File: config.mk
export PLATFORM = ihp-sg13g2
export DESIGN_NAME = lsu_stb_queue
export DESIGN_NICKNAME = d
export VERILOG_FILES = /design/src/rtl/lsu_stb_queue.sv
export SDC_FILE = /design/constraint.sdc
export NUM_CORES = 1
export LEC_CHECK = 0
export BUFFER_PORTS_ARGS = -buffer_cell sg13g2_buf_2
export CAP_MARGIN = 20
export CORE_MARGIN = 24
export CORE_UTILIZATION = 66
export DETAILED_ROUTE_END_ITERATION = 8
export GPL_ROUTABILITY_DRIVEN = 0
export PLACE_DENSITY = 0.9
export SLEW_MARGIN = 20
export SYNTH_ARGS = -nofsm -noshare
export SYNTH_HDL_FRONTEND = slang
export SYNTH_SLANG_ARGS = --single-unit
export TNS_END_PERCENT = 10
File: constraint.sdc
create_clock -name clk -period 4.71 [get_ports clk]
set_clock_uncertainty 0.1 [all_clocks]
set_input_delay 0.2355 -clock clk [delete_from_list [all_inputs] [get_ports clk]]
set_output_delay 0.2355 -clock clk [all_outputs]
set_load 0.01 [all_outputs]
File: src/rtl/lsu_stb_queue.sv
// LSU store buffer: circular queue of byte-masked stores between the LSU/MMU
// store path and the D-cache write port. Drains in order over req/ack,
// forwards the youngest fully-covering store to loads, and supports a fence.
module lsu_stb_queue #(
  parameter int DEPTH  = 8,
  parameter int ADDR_W = 32,
  parameter int DATA_W = 32
) (
  input  logic                      clk,
  input  logic                      rst,
  input  logic                      lsummu2stb_req,
  input  logic                      lsummu2stb_w_en,
  input  logic                      dmem_sel_i,
  input  logic [ADDR_W-1:0]         lsummu2stb_addr,
  input  logic [DATA_W-1:0]         lsummu2stb_wdata,
  input  logic [DATA_W/8-1:0]       lsummu2stb_sel_byte,
  output logic                      stb2lsummu_ack,
  output logic                      stb2lsummu_stall,
  input  logic [ADDR_W-1:0]         lsummu2stb_ld_addr,
  output logic                      stb2lsummu_fwd_hit,
  output logic [DATA_W-1:0]         stb2lsummu_fwd_data,
  output logic                      stb2lsummu_ld_stall,
  input  logic                      lsummu2stb_flush,
  output logic                      stb2lsummu_flush_done,
  output logic                      stb2dcache_req,
  output logic [ADDR_W-1:0]         stb2dcache_addr,
  output logic [DATA_W-1:0]         stb2dcache_wdata,
  output logic [DATA_W/8-1:0]       stb2dcache_sel_byte,
  input  logic                      dcache2stb_ack,
  output logic                      stb_full,
  output logic                      stb_empty,
  output logic [$clog2(DEPTH):0]    stb_count
);
  localparam int BE_W = DATA_W / 8;
  localparam int OFS  = (BE_W > 1) ? $clog2(BE_W) : 0;
  localparam int PW   = $clog2(DEPTH);

  typedef enum logic {D_IDLE, D_REQ} drain_e;

  drain_e            state_q, state_d;
  logic [ADDR_W-1:0] addr_q [DEPTH];
  logic [DATA_W-1:0] data_q [DEPTH];
  logic [BE_W-1:0]   mask_q [DEPTH];
  logic [PW-1:0]     wr_ptr_q, rd_ptr_q;
  logic [PW:0]       count_q;
  logic              ack_q, flush_active_q, flush_done_q;
  logic              store_vld, push, pop, full, empty;
  logic              fwd_found;
  logic [PW-1:0]     fwd_idx, scan_idx;

  // Full comes from the registered count, so a same-cycle pop never frees a slot
  // for a push; the refused store simply retries next cycle.
  assign full      = (count_q == (PW+1)'(DEPTH));
  assign empty     = (count_q == '0);
  assign store_vld = lsummu2stb_req && lsummu2stb_w_en && dmem_sel_i;
  assign push      = store_vld && !full && !flush_active_q;
  assign pop       = (state_q == D_REQ) && dcache2stb_ack;

  assign stb2lsummu_ack        = ack_q;
  assign stb2lsummu_stall      = store_vld && (full || flush_active_q);
  assign stb2lsummu_flush_done = flush_done_q;
  assign stb_full              = full;
  assign stb_empty             = empty;
  assign stb_count             = count_q;

  // Head entry is presented only while a drain request is outstanding.
  assign stb2dcache_req      = (state_q == D_REQ);
  assign stb2dcache_addr     = stb2dcache_req ? addr_q[rd_ptr_q] : '0;
  assign stb2dcache_wdata    = stb2dcache_req ? data_q[rd_ptr_q] : '0;
  assign stb2dcache_sel_byte = stb2dcache_req ? mask_q[rd_ptr_q] : '0;

  // Control state: pointers, occupancy, accept pulse, fence tracking.
  always_ff @(posedge clk) begin
    if (rst) begin
      wr_ptr_q       <= '0;
      rd_ptr_q       <= '0;
      count_q        <= '0;
      ack_q          <= 1'b0;
      flush_active_q <= 1'b0;
      flush_done_q   <= 1'b0;
    end else begin
      ack_q <= push;
      if (push) wr_ptr_q <= wr_ptr_q + PW'(1);
      if (pop)  rd_ptr_q <= rd_ptr_q + PW'(1);
      case ({push, pop})
        2'b10:   count_q <= count_q + (PW+1)'(1);
        2'b01:   count_q <= count_q - (PW+1)'(1);
        default: count_q <= count_q;
      endcase
      // A fence pulse during an active fence is ignored; completion is the
      // first cycle the buffer is seen empty.
      flush_done_q   <= flush_active_q && empty;
      flush_active_q <= flush_active_q ? !empty : lsummu2stb_flush;
    end
  end

  // Entry storage; contents of free slots are don't-care, so no reset.
  always_ff @(posedge clk) begin
    if (push) begin
      addr_q[wr_ptr_q] <= lsummu2stb_addr;
      data_q[wr_ptr_q] <= lsummu2stb_wdata;
      mask_q[wr_ptr_q] <= lsummu2stb_sel_byte;
    end
  end

  // Drain FSM state register.
  always_ff @(posedge clk) begin
    if (rst) state_q <= D_IDLE;
    else     state_q <= state_d;
  end

  // Drain FSM next state: request the head, drop for one cycle after each ack.
  always_comb begin
    state_d = state_q;
    case (state_q)
      D_IDLE:  if (!empty) state_d = D_REQ;
      D_REQ:   if (dcache2stb_ack) state_d = D_IDLE;
      default: state_d = D_IDLE;
    endcase
  end

  // Forwarding scan oldest-to-youngest so the last match seen is the youngest.
  // The head being drained is still valid until its ack pops it.
  always_comb begin
    fwd_found = 1'b0;
    fwd_idx   = '0;
    scan_idx  = '0;
    for (int i = 0; i < DEPTH; i++) begin
      scan_idx = rd_ptr_q + PW'(i);
      if (((PW+1)'(i) < count_q) &&
          (addr_q[scan_idx][ADDR_W-1:OFS] == lsummu2stb_ld_addr[ADDR_W-1:OFS])) begin
        fwd_found = 1'b1;
        fwd_idx   = scan_idx;
      end
    end
  end

  assign stb2lsummu_fwd_hit   = fwd_found && (&mask_q[fwd_idx]);
  assign stb2lsummu_fwd_data  = stb2lsummu_fwd_hit ? data_q[fwd_idx] : '0;
  assign stb2lsummu_ld_stall  = fwd_found && !stb2lsummu_fwd_hit;

  // Byte-offset bits of the load address do not take part in matching.
  generate
    if (OFS > 0) begin : g_ofs
      logic ld_ofs_unused;
      assign ld_ofs_unused = ^lsummu2stb_ld_addr[OFS-1:0];
    end
  endgenerate
endmodule
[After elaboration in Yosys (flattened, before gate mapping)]
Memories as Yosys holds them, arrays and structs flattened. A register that Yosys moved wholly into a read port is not among the register bits.
Cells that the tools add are included.
Operators by class
  add/sub/neg operators: 10
  $lt $le $gt $ge: 8
  eq/ne operators: 11
  multiplexer cells: 33
  bitwise operators: 1
  reductions and logical operators: 25
Operators by type and width (count)
  == test 30 bit: 8
  two-way mux 32 bit: 3
  two-way mux 3 bit: 14
  logical AND 1 bit: 17
  < comparator 3 x 4 -> 1 bit, first input constant: 4
  two-way mux 1 bit: 13
  adder 3 bit, second input constant: 4
  < comparator 1 x 4 -> 1 bit, first input constant: 2
  < comparator 2 x 4 -> 1 bit, first input constant: 2
  one-hot mux 4 bit (2 select lines): 1
  adder 3 x 1 -> 3 bit, second input constant: 2
  adder 3 x 2 -> 3 bit, second input constant: 2
  adder 4 x 1 -> 4 bit, second input constant: 1
  == test 4 bit, second input constant: 1
  zero test 1 bit: 4
  zero test 4 bit: 1
  two-way mux 4 bit: 1
  AND reduction 4 bit: 1
  subtractor 4 x 1 -> 4 bit, second input constant: 1
  == test 2 x 1 -> 1 bit, second input constant: 1
  == test 2 bit, second input constant: 1
  one-hot mux 1 bit (2 select lines): 1
  nonzero test 2 bit: 1
  logical OR 1 bit: 1
  inverter 1 bit: 1
Storage, ports and cells
  register bits: 14
  bits in writable memories: 544
  output and inout bits: 112
  word-level logic and storage cells: 98
  memories kept: 3
Memories
  addr_q: depth 8, width 32, rd ports 8, clocked after Yosys merged registers in 1, wr ports 1, RTL line 41  | logic [ADDR_W-1:0] addr_q [DEPTH];
  data_q: depth 8, width 32, rd ports 2, clocked after Yosys merged registers in 1, wr ports 1, RTL line 42  | logic [DATA_W-1:0] data_q [DEPTH];
  mask_q: depth 8, width 4, rd ports 2, clocked after Yosys merged registers in 1, wr ports 1, RTL line 43  | logic [BE_W-1:0] mask_q [DEPTH];

[Logic depth before layout (Yosys ltp)]
Gate-level depths: netlist of run 1.
An unclocked memory read counts as a cell.
  word-level depth: 16
  depth in mapped cells: 26

[Worst setup path after synthesis of run 1]
No wires, ideal clock.
  kind: register to output
  start point: register rd_ptr_q[1]
  end point: output port stb2lsummu_fwd_data[10]
  data arrival time: 2797 ps
  setup slack: 1578 ps
  stages on the path, launching flop included: 23
  cell sequence: dfrbpq_1 -> buf_16 -> buf_16 -> buf_16 -> mux4_1 -> xnor2_1 -> nand4_1 -> nor4_1 -> a22oi_1 -> or4_1 -> buf_2 -> or3_1 -> buf_2 -> mux2_1 -> a221oi_1 -> o21ai_1 -> buf_8 -> mux2_1 -> nand3_1 -> nand4_1 -> buf_4 -> buf_16 -> nor4_2
On the way
  word-level cells in the longest chain between the ends: 15
  elaborated cells between the ends (all ways): 42
RTL lines
  from (decl): RTL line 44  | logic [PW-1:0] wr_ptr_q, rd_ptr_q;
  from (signal assigned): RTL line 84  | if (pop) rd_ptr_q <= rd_ptr_q + PW'(1);
  adder 3 x 1 -> 3 bit: RTL line 129  | scan_idx = rd_ptr_q + PW'(i);
  memory read (8 x 32 bit)
  == test 30 bit: RTL line 131  | (addr_q[scan_idx][ADDR_W-1:OFS] == lsummu2stb_ld_addr[ADDR_W-1:OFS])) begin
  logical AND 1 bit: RTL line 130  | if (((PW+1)'(i) < count_q) &&
  two-way mux 3 bit (7 in a row): RTL line 130
  memory read (8 x 4 bit)
  AND reduction 4 bit: RTL line 138  | assign stb2lsummu_fwd_hit = fwd_found && (&mask_q[fwd_idx]);
  logical AND 1 bit: RTL line 138
  two-way mux 32 bit *: RTL line 139  | assign stb2lsummu_fwd_data = stb2lsummu_fwd_hit ? data_q[fwd_idx] : '0;
  to (decl): RTL line 21  | output logic [DATA_W-1:0] stb2lsummu_fwd_data,
Every way passes the cells marked *; elsewhere a longest branch is shown, timed or not.

[Worst setup path in the final report of run 1]
  start point: register rd_ptr_q[2]
  end point: output port stb2lsummu_fwd_data[20]
The elaborated chain is that of the path after synthesis.

==> results.md, run 1 <==
* DR vias at 38000
* Clk pwr share at 0.281
* Final Cycle Share at 1.00
* Largest area contributor in the netlist: dfrbpq_1
* Clock transition at path regs at 30 ps
* Grt ovf at 0
* Insertion delay to the later sink of the worst-skew pair at 350 ps
* Sw Ratio at 0.244
* Tapcells at 0
* Bufs on Longest Clock Path at 3
* Post-Syn Area at 79000 µm²
* Max-cap viol count at 0
* Cells after Synth at 4020
* Nets at 4865
* Setup ws final at -13.9 ps
* Setup violations, final at 1
* Residual DRC count at 0
* Worst EP required at 4370 ps
* Non-Filler Instances at 4768
* Synth cell types at 39
* Core Rows at 90
* NetSw at 3.97 mW
* Critical setup path kind: flop to output pin
* CTS tree: built
* Routed WL at 218 mm
* Yosys top cell area share at 0.348
* Max Slew Vio Count at 0
* Clock root buffer: buf_16
* First-pass iteration count of the detailed router at 9
* Largest net degree at the start of global routing at 17
* CTS Sinks at 561
* Post-synthesis register bit count at 561
* Crit path from: rd_ptr_q[2]
* Cts bufs inserted at 88
* GR Util All Layers at 0.175
* Placed cell count at 4577
* Vias in the first global route at 35700
* Failing checks: fanout limit, setup timing
* Hpwl dp at 160 mm
* Seq/Total Area, Yosys at 0.348
* Die W at 394 µm
* # port buffers at 216
* YS warnings at 1
* Mean routed wirelength per cell at 45.6 µm
* CTS H-tree lvls at 4
* Least-Margin Pin Slew at 1360 ps
* Initial antenna violation count at 1
* DP Area at 81700 µm²
* Critical Path Start Type: flop
* VDD IR-drop max at 3040 µV
* Leakage power at 2560 nW
* Hold_sp: lsummu2stb_addr[31]
* Min Hold Slack at 50.5 ps
* Power per cell area at 186 nW/µm²
* First-pass GRT wire length at 306 mm
* Design Area, Final at 87700 µm²
* Max-fanout violation count at 1
* Final hold vios at 0
* Period minus WS final at 4720 ps
* Max Fclk at 212 MHz
* Hold Path Class: primary input to flop
* Type of destination of the critical path: output pin
* Die area at 155000 µm²
* Avg Synthesized Cell Area at 19.7 µm²
* Reg2reg start: stb_count[3]
* Core area at 118000 µm²
* WP data arrival at 4390 ps
* Initial Util at 0.672
* Die Ht at 394 µm
* Sequential Power Share at 0.461
* Internal Power at 12.3 mW
* Post-DRT Antenna Nets at 0
* DRT iter0 DRCs at 4843
* Prevailing post-synth register cell: dfrbpq_1
* Ranking of synthesized cells by area: dfrbpq_1 35%, mux2_1 23%, mux4_1 14%, buf_1 4.4%, xnor2_1 2.7%
* Synth-to-Final Area Change at 11.0%
* Logic pwr share at 0.258
* Routed vias/inst at 7.97
* RSZ-0062 raised after global routing: yes
* Crit-path max FO at 8
* # fillers at 4371
* Layout cell share with drive strength beyond 1 at 0.111
* Headroom to the max-slew limit at 0.459
* Status: finished, violations left
* I/O pin cnt at 219
[cell families after synthesis]
group           share of synthesized area
other cells                     0.0000919
xor+xnor                           0.0300
simple gates                        0.117
mux                                 0.372
flops                               0.348
compound gates                     0.0408
buf+inv                            0.0918
[stage by stage]
step	power, mW	setup TNS [ps]	setup slack (ps)	util
2_1_floorplan	10.6	0	1580	-
3_3_place_gp	11.3	0	166	0.695
3_5_place_dp	11.5	0	72.9	0.695
4_1_cts	16.1	-2.62	-2.62	0.741
5_1_grt	16.6	-548	-84.4	0.746
6_report	16.3	-13.9	-13.9	0.746
[flip-flops by register name, summed over array words and instances (netlist names), named ones only]
register and cells:
stb2dcache_req 1, data_q 256, stb2lsummu_flush_done 1, rd_ptr_q 3, mask_q 32, stb2lsummu_ack 1
wr_ptr_q 3, addr_q 256, flush_active_q 1, stb_count 4
[power groups by stage]
stage	clock (mW)	sequential (mW)	combinational, mW
floorplan	0	7.23	3.32
global placement	0	7.49	3.84
detailed placement	0	7.52	3.93
CTS	4.55	7.48	4.03
global route	4.74	7.55	4.33
finish	4.58	7.51	4.21
[cell usage after synthesis (17+ instances only)]
| cell type | n |
|---|---|
| mux2_1 | 1003 |
| dfrbpq_1 | 561 |
| buf_1 | 477 |
| mux4_1 | 294 |
| nor2_1 | 217 |
| xnor2_1 | 148 |
| and2_1 | 115 |
| o21ai_1 | 115 |
| nand2b_1 | 105 |
| nand2_1 | 88 |
| a22oi_1 | 84 |
| nand4_1 | 82 |
| buf_2 | 73 |
| buf_8 | 60 |
| nand3_1 | 59 |
| inv_1 | 56 |
| nor3_1 | 56 |
| a21oi_1 | 53 |
| nor4_1 | 47 |
| nor2b_1 | 45 |
| buf_4 | 40 |
| a221oi_1 | 39 |
| nor4_2 | 35 |
| or2_1 | 30 |
| and4_1 | 27 |
| buf_16 | 18 |
| nand3b_1 | 17 |
[critical path, cell delays in order, from the launching register on]
cell and delay, ps:
dfrbpq_1 360, xnor2_1 510, buf_2 270, buf_1 170, buf_1 180, o21ai_1 140
o21ai_1 120, o21ai_1 120, or4_1 270, nor3_2 140, mux2_1 140, a221oi_1 120
o21ai_1 210, buf_4 180, mux2_1 170, nand3_1 60, nand4_1 120, buf_2 120
buf_4 130, buf_4 150, nor4_2 210, buf_2 140
[worst paths after layout]
check / end / slack (ps) / depth (start not counted)
max: stb2lsummu_fwd_data[20] / -10 / 21
min: addr_q[5][31] / 50 / 2
max reg2reg: addr_q[1][31] / 1310 / 7
min reg2reg: addr_q[4][0] / 220 / 1
[final cells by class]
cell class	instances	area, µm²	share of cell area
antenna	1	5.44	0.0000621
inverter	57	312	0.00356
multi-input combinational	2733	44400	0.506
sequential	561	27500	0.314
tie	561	4070	0.0464
clock inverter	1	5.44	0.0000621
clock buffer	98	4450	0.0507
timing repair buffer	756	6990	0.0797
[routing by layer]
layer / vias to the layer above / GRT usage / wire length (µm)
Metal5: - / 0.0120 / 6510
Metal4: 568 / 0.0462 / 32000
Metal1: 16200 / - / -
Metal2: 17700 / 0.415 / 95700
Metal3: 3544 / 0.248 / 83500
[repair_timing]
item,in CTS,in global routing
pin swaps,5,17
hold endpoints to repair,230,49
setup buffers,12,22
hold buffers,47,10
resized for setup,16,62
endpoints found under the setup margin,33,33
[layout by cell type (no fill, tap or decap), types with 59 or more instances in the layout]
cell	instances
buf_2	331
xnor2_1	148
nand2_1	86
mux4_1	294
o21ai_1	115
dfrbpq_1	559
and2_1	115
buf_16	98
nand3_1	59
nand2b_1	105
tiehi	561
a22oi_1	84
nor2_1	216
nand4_1	82
mux2_1	1002
buf_1	328
(Power assumes the default switching activity.)
==> run 2: changes to the inputs <==
- PLACE_DENSITY: 0.9 -> default
- PLACE_DENSITY_LB_ADDON: default -> 0.2
- SKIP_CTS_REPAIR_TIMING: default -> 1
==> run 2 against run 1 <==
Compared with the run above: the run ends with fanout limit unresolved; sequential power decreased by 0.5%; clock-buffer cell count unchanged; maximum frequency increased by 3.1%; critical path type unchanged; critical endpoint is now stb2lsummu_fwd_data[21]; largest power group unchanged.
==> results.md, run 2 (synthesis results as in run 1) <==
* Failing checks: fanout limit
* Hold_sp: lsummu2stb_addr[24]
* Cell mode on critical path: buf_2
* Insertion delay to the later sink of the worst-skew pair at 340 ps
* Logic pwr share at 0.256
* Min Hold Slack at 54.7 ps
* DR vias at 34800
* Internal Power at 12.4 mW
* Leakage power at 2480 nW
* Metal4 Wirelength at 22.2 mm
* Setup TNS at 0 ps
* Max Fclk at 218 MHz
* Die area at 155000 µm²
* Hpwl dp at 158 mm
* Least-Margin Pin Slew at 950 ps
* # port buffers at 216
* Setup violations, final at 0
* R2R depth at 8
* Sequential Power Share at 0.463
* WP data arrival at 4250 ps
* Headroom to the max-slew limit at 0.621
* Core area at 118000 µm²
* Crit path buf inv count at 9
* Critical path, cell by cell: buf_4, buf_2, buf_1, mux4_1, xnor2_1, or3_1, or4_1, a221oi_1, and4_1, and4_1, o21ai_1, and3_1, o21ai_1, buf_2, buf_1, mux2_1, nand3_1, nand4_1, buf_4, buf_4, buf_2, nor4_2, buf_2
* Routed WL at 198 mm
* Clk pwr share at 0.281
* Nets at 4878
* Max-cap viol count at 0
* Core Rows at 90
* Crit-path max FO at 8
* Hold depth at 2
* Delay-heaviest family, CP: simple AND/OR/NAND/NOR gates
* Vias in the first global route at 33500
* WP depth at 23
* Slowest Stage Delay on Critical Path at 280 ps
* DRT iter0 DRCs at 3779
* First-pass iteration count of the detailed router at 6
* Crit path from: rd_ptr_q[0]
* Max Slew Vio Count at 0
* Clock root buffer: buf_16
* Initial antenna violation count at 0
* Slowest CP cell: mux4_1
* Metal3 routed WL at 79.8 mm
* Synth-to-Final Area Change at 11.0%
* Grt ovf at 0
* Top flop regs: addr_q x256, data_q x256, mask_q x32
* Clock transition at path regs at 30 ps
* Layout cell share with drive strength beyond 1 at 0.106
* CTS tree: built
* Largest net degree at the start of global routing at 17
* Status: finished, violations left
* Power per cell area at 184 nW/µm²
* CTS Sinks at 561
* Commonest non-fill, non-tap cell in the layout: mux2_1
* Routed vias/inst at 7.29
* Post-DRT Antenna Nets at 0
* Type of destination of the critical path: output pin
* GR Util All Layers at 0.159
* Design Area, Final at 87700 µm²
* VDD IR-drop max at 3430 µV
* Final hold vios at 0
* I/O pin cnt at 219
* Die W at 394 µm
* Critical setup path kind: flop to output pin
* RSZ-0062 raised after global routing: yes
* Mean routed wirelength per cell at 41.4 µm
* Period minus WS final at 4580 ps
* Hold Path Class: primary input to flop
* Cts bufs inserted at 88
* Max-fanout violation count at 1
* N_diodes at 0
* CTS H-tree lvls at 4
* Wire length on Metal2 at 92.5 mm
* Initial Util at 0.672
* Bufs on Longest Clock Path at 3
* Tapcells at 0
* Worst EP required at 4370 ps
* Reg2reg start: stb_count[3]
* Residual DRC count at 0
* First-pass GRT wire length at 278 mm
* Die Ht at 394 µm
* Non-Filler Instances at 4780
* DP Area at 81900 µm²
* Placed cell count at 4593
* Final Cycle Share at 0.973
* Commonest non-fill, non-tap cells in the layout: 1002 x mux2_1, 561 x tiehi, 558 x dfrbpq_1, 357 x buf_1, 317 x buf_2
* NetSw at 3.78 mW
* Critical Path Start Type: flop
* Sw Ratio at 0.234
[run 2: cell count changes in the layout (fill, tap and decap cells not counted), sizes merged]
cell	change
buf	+10
dlygate4sd3	+3
antennanp	-1
[run 2: cell type report]
type                    count  area (µm²)
multi-input cells        2733       44300
fillers                  4784       29900
flip-flops and latches    561       27500
repair buffers            769        7080
clock buffers              98        4450
tie cells                 561        4070
inverters                  57         312
clock inverters             1        5.44
[run 2: through the flow]
| step | utilization | total power, mW | setup WS [ps] |
|---|---|---|---|
| floorplan | - | 10.6 | 1580 |
| global placement | 0.697 | 11.4 | 287 |
| detailed placement | 0.697 | 11.5 | 241 |
| CTS | 0.734 | 16.0 | -191 |
| global route | 0.746 | 16.6 | -72.2 |
| finish | 0.746 | 16.1 | 127 |
[run 2: routing by layer]
metal   up-vias  global-route usage  share of wire
Metal1    16200                   -              -
Metal2    16200               0.381           0.47
Metal3     2226               0.237           0.40
Metal4      259              0.0303           0.11
Metal5        -             0.00396          0.016
[run 2: path summary, 6_finish.rpt]
check / to / slack, ps
hold / removal: addr_q[7][24] / 50
hold reg to reg: addr_q[1][1] / 210
setup reg to reg: data_q[0][26] / 1730
setup / recovery: stb2lsummu_fwd_data[21] / 130
[run 2: power groups by stage]
stage / Sequential [mW] / Clock (mW) / Combinational (mW)
finish: 7.47 / 4.53 / 4.13
global route: 7.52 / 4.71 / 4.33
CTS: 7.46 / 4.53 / 3.98
detailed placement: 7.51 / 0 / 3.95
global placement: 7.48 / 0 / 3.91
floorplan: 7.23 / 0 / 3.32
==> run 3: changes to the inputs <==
- CORE_ASPECT_RATIO: default -> 1.4
==> run 3 against run 2 <==
Compared with the run above: the flow still finishes with violations (fanout limit); non-clock buffer count is 18 higher; die area is 0.30% higher; worst hold slack better by 16 ps; sequential power hardly changed; clock power hardly changed; critical path depth is 4 lower; critical path type unchanged; critical endpoint is now stb2lsummu_fwd_data[14]; largest cell class unchanged.
==> results.md, run 3 (synthesis results as in run 1) <==
* Status: finished, violations left
* Failing checks: fanout limit
* Residual DRC count at 0
* Insertion delay to the later sink of the worst-skew pair at 340 ps
* Max Fclk at 217 MHz
* Core Rows at 107
* Die Ht at 457 µm
* Non-Filler Instances at 4798
* Clock transition at path regs at 30 ps
* Die W at 340 µm
* Max-fanout violation count at 1
* Type of destination of the critical path: output pin
* Slowest Stage Delay on Critical Path at 360 ps
* Least-Margin Pin Slew at 764 ps
* GRT Metal4 Usage at 0.0460
* Top flop regs: addr_q x256, data_q x256, mask_q x32
* Final hold vios at 0
* I/O pin cnt at 219
* Commonest non-fill, non-tap cell in the layout: mux2_1
* First-pass GRT wire length at 286 mm
* Max Slew Vio Count at 0
* DP Area at 82000 µm²
* WP data arrival at 4260 ps
* Grt ovf at 0
* Design Area, Final at 88100 µm²
* CTS Sinks at 561
* Cts bufs inserted at 88
* DR vias at 35700
* Initial antenna violation count at 0
* Critical path, cell by cell: buf_1, and2_1, buf_1, o21ai_1, a22oi_1, nand3_1, a221oi_1, nand3_1, buf_1, or2_1, a221oi_1, mux2_2, and2_1, a22oi_1, nand4_1, buf_8, buf_2, nor4_2, buf_2
* Worst EP required at 4370 ps
* Design Power at 16.2 mW
* Crit-path max FO at 8
* GR Util All Layers at 0.165
* Routed WL at 205 mm
* Slowest CP cell: buf_1
* Placed cell count at 4593
* Critical setup path kind: flop to output pin
* Largest net degree at the start of global routing at 17
* N_diodes at 0
* GRT busiest layer: Metal2
* # port buffers at 216
* Vias in the first global route at 33400
* Core area at 118000 µm²
* Power per cell area at 184 nW/µm²
* Critical Path Start Type: flop
* Metal3 routed WL at 78.3 mm
* Metal4 Wirelength at 28.0 mm
* Tapcells at 0
* Initial Util at 0.668
* Max-cap viol count at 0
* Leakage power at 2490 nW
* Commonest non-fill, non-tap cells in the layout: 1001 x mux2_1, 561 x tiehi, 559 x dfrbpq_1, 351 x buf_1, 320 x buf_2
* Register Area at 27500 µm²
* CTS H-tree lvls at 4
* Layout cell share with drive strength beyond 1 at 0.112
* Die area at 156000 µm²
* Period minus WS final at 4600 ps
* Cell mode on critical path: buf_1
* Clock root buffer: buf_16
* Wire length on Metal2 at 96.5 mm
* Post-DRT Antenna Nets at 0
* GRT Metal2 Usage at 0.408
* First-pass iteration count of the detailed router at 8
* Mean routed wirelength per cell at 42.7 µm
* Hpwl dp at 164 mm
* CTS tree: built
* Nets at 4896
* Bufs on Longest Clock Path at 3
* Crit path buf inv count at 6
* # fillers at 4845
* Hold Path Class: primary input to flop
* Final Cycle Share at 0.976
* VDD IR-drop max at 4950 µV
* Fin util at 0.746
* Synth-to-Final Area Change at 11.6%
* Delay-heaviest family, CP: buffers and inverters
* Setup violations, final at 0
* Headroom to the max-slew limit at 0.695
* Area of the multi-input gates at 44400 µm²
* Routed vias/inst at 7.44
* DRT iter0 DRCs at 4260
* Metal3 usage at 0.228
* Setup TNS at 0 ps
==> run 3: cell count changes in the layout (fill, tap and decap cells not counted), moves of 5 or more <==
cell / delta
dlygate4sd3_1: +5
buf_8: +7
nor4_2: +6
nor4_1: -6
buf_4: +9
buf_1: -6
==> run 3: worst reg2reg max path, delay by kind of cell (launching register included) <==
family,cells,stage delay (ps)
flops,1,250
mux,1,220
buf+inv,4,970
simple gates,4,1610
==> run 3: path summary, 6_finish.rpt <==
kind | slack (ps) | end | start | cells past startpoint
max | 110 | stb2lsummu_fwd_data[14] | rd_ptr_q[2] | 19
min | 70 | mask_q[1][1] | lsummu2stb_sel_byte[1] | 2
max reg2reg | 1460 | data_q[0][28] | stb_count[3] | 9
min reg2reg | 220 | addr_q[2][0] | addr_q[2][0] | 1
==> run 3: through the flow <==
stage	hold WS [ps]	worst slack, ps
2_1_floorplan	195	1580
3_3_place_gp	209	315
3_5_place_dp	212	272
4_1_cts	-51.3	-154
5_1_grt	0.514	-73.4
6_report	71.2	112
==> run 3: final cells by class <==
cell class	instances	share of cell area
Timing Repair Buffer	787	0.0844
Sequential cell	561	0.312
Inverter	57	0.00358
Tie cell	561	0.0462
Clock inverter	1	0.0000618
Multi-Input combinational cell	2733	0.503
Clock buffer	98	0.0504
==> run 3: power breakdown <==
group | switching [mW] | total, mW | internal [mW]
Combinational | 1.94 | 4.19 | 2.25
Clock | 1.51 | 4.53 | 3.02
Sequential | 0.384 | 7.47 | 7.09
==> run 3: per-layer routing <==
layer | part of all wire | vias to the layer above
Metal2 | 0.47 | 16800
Metal4 | 0.14 | 302
Metal5 | 0.010 | -
Metal1 | - | 16200
Metal3 | 0.38 | 2400
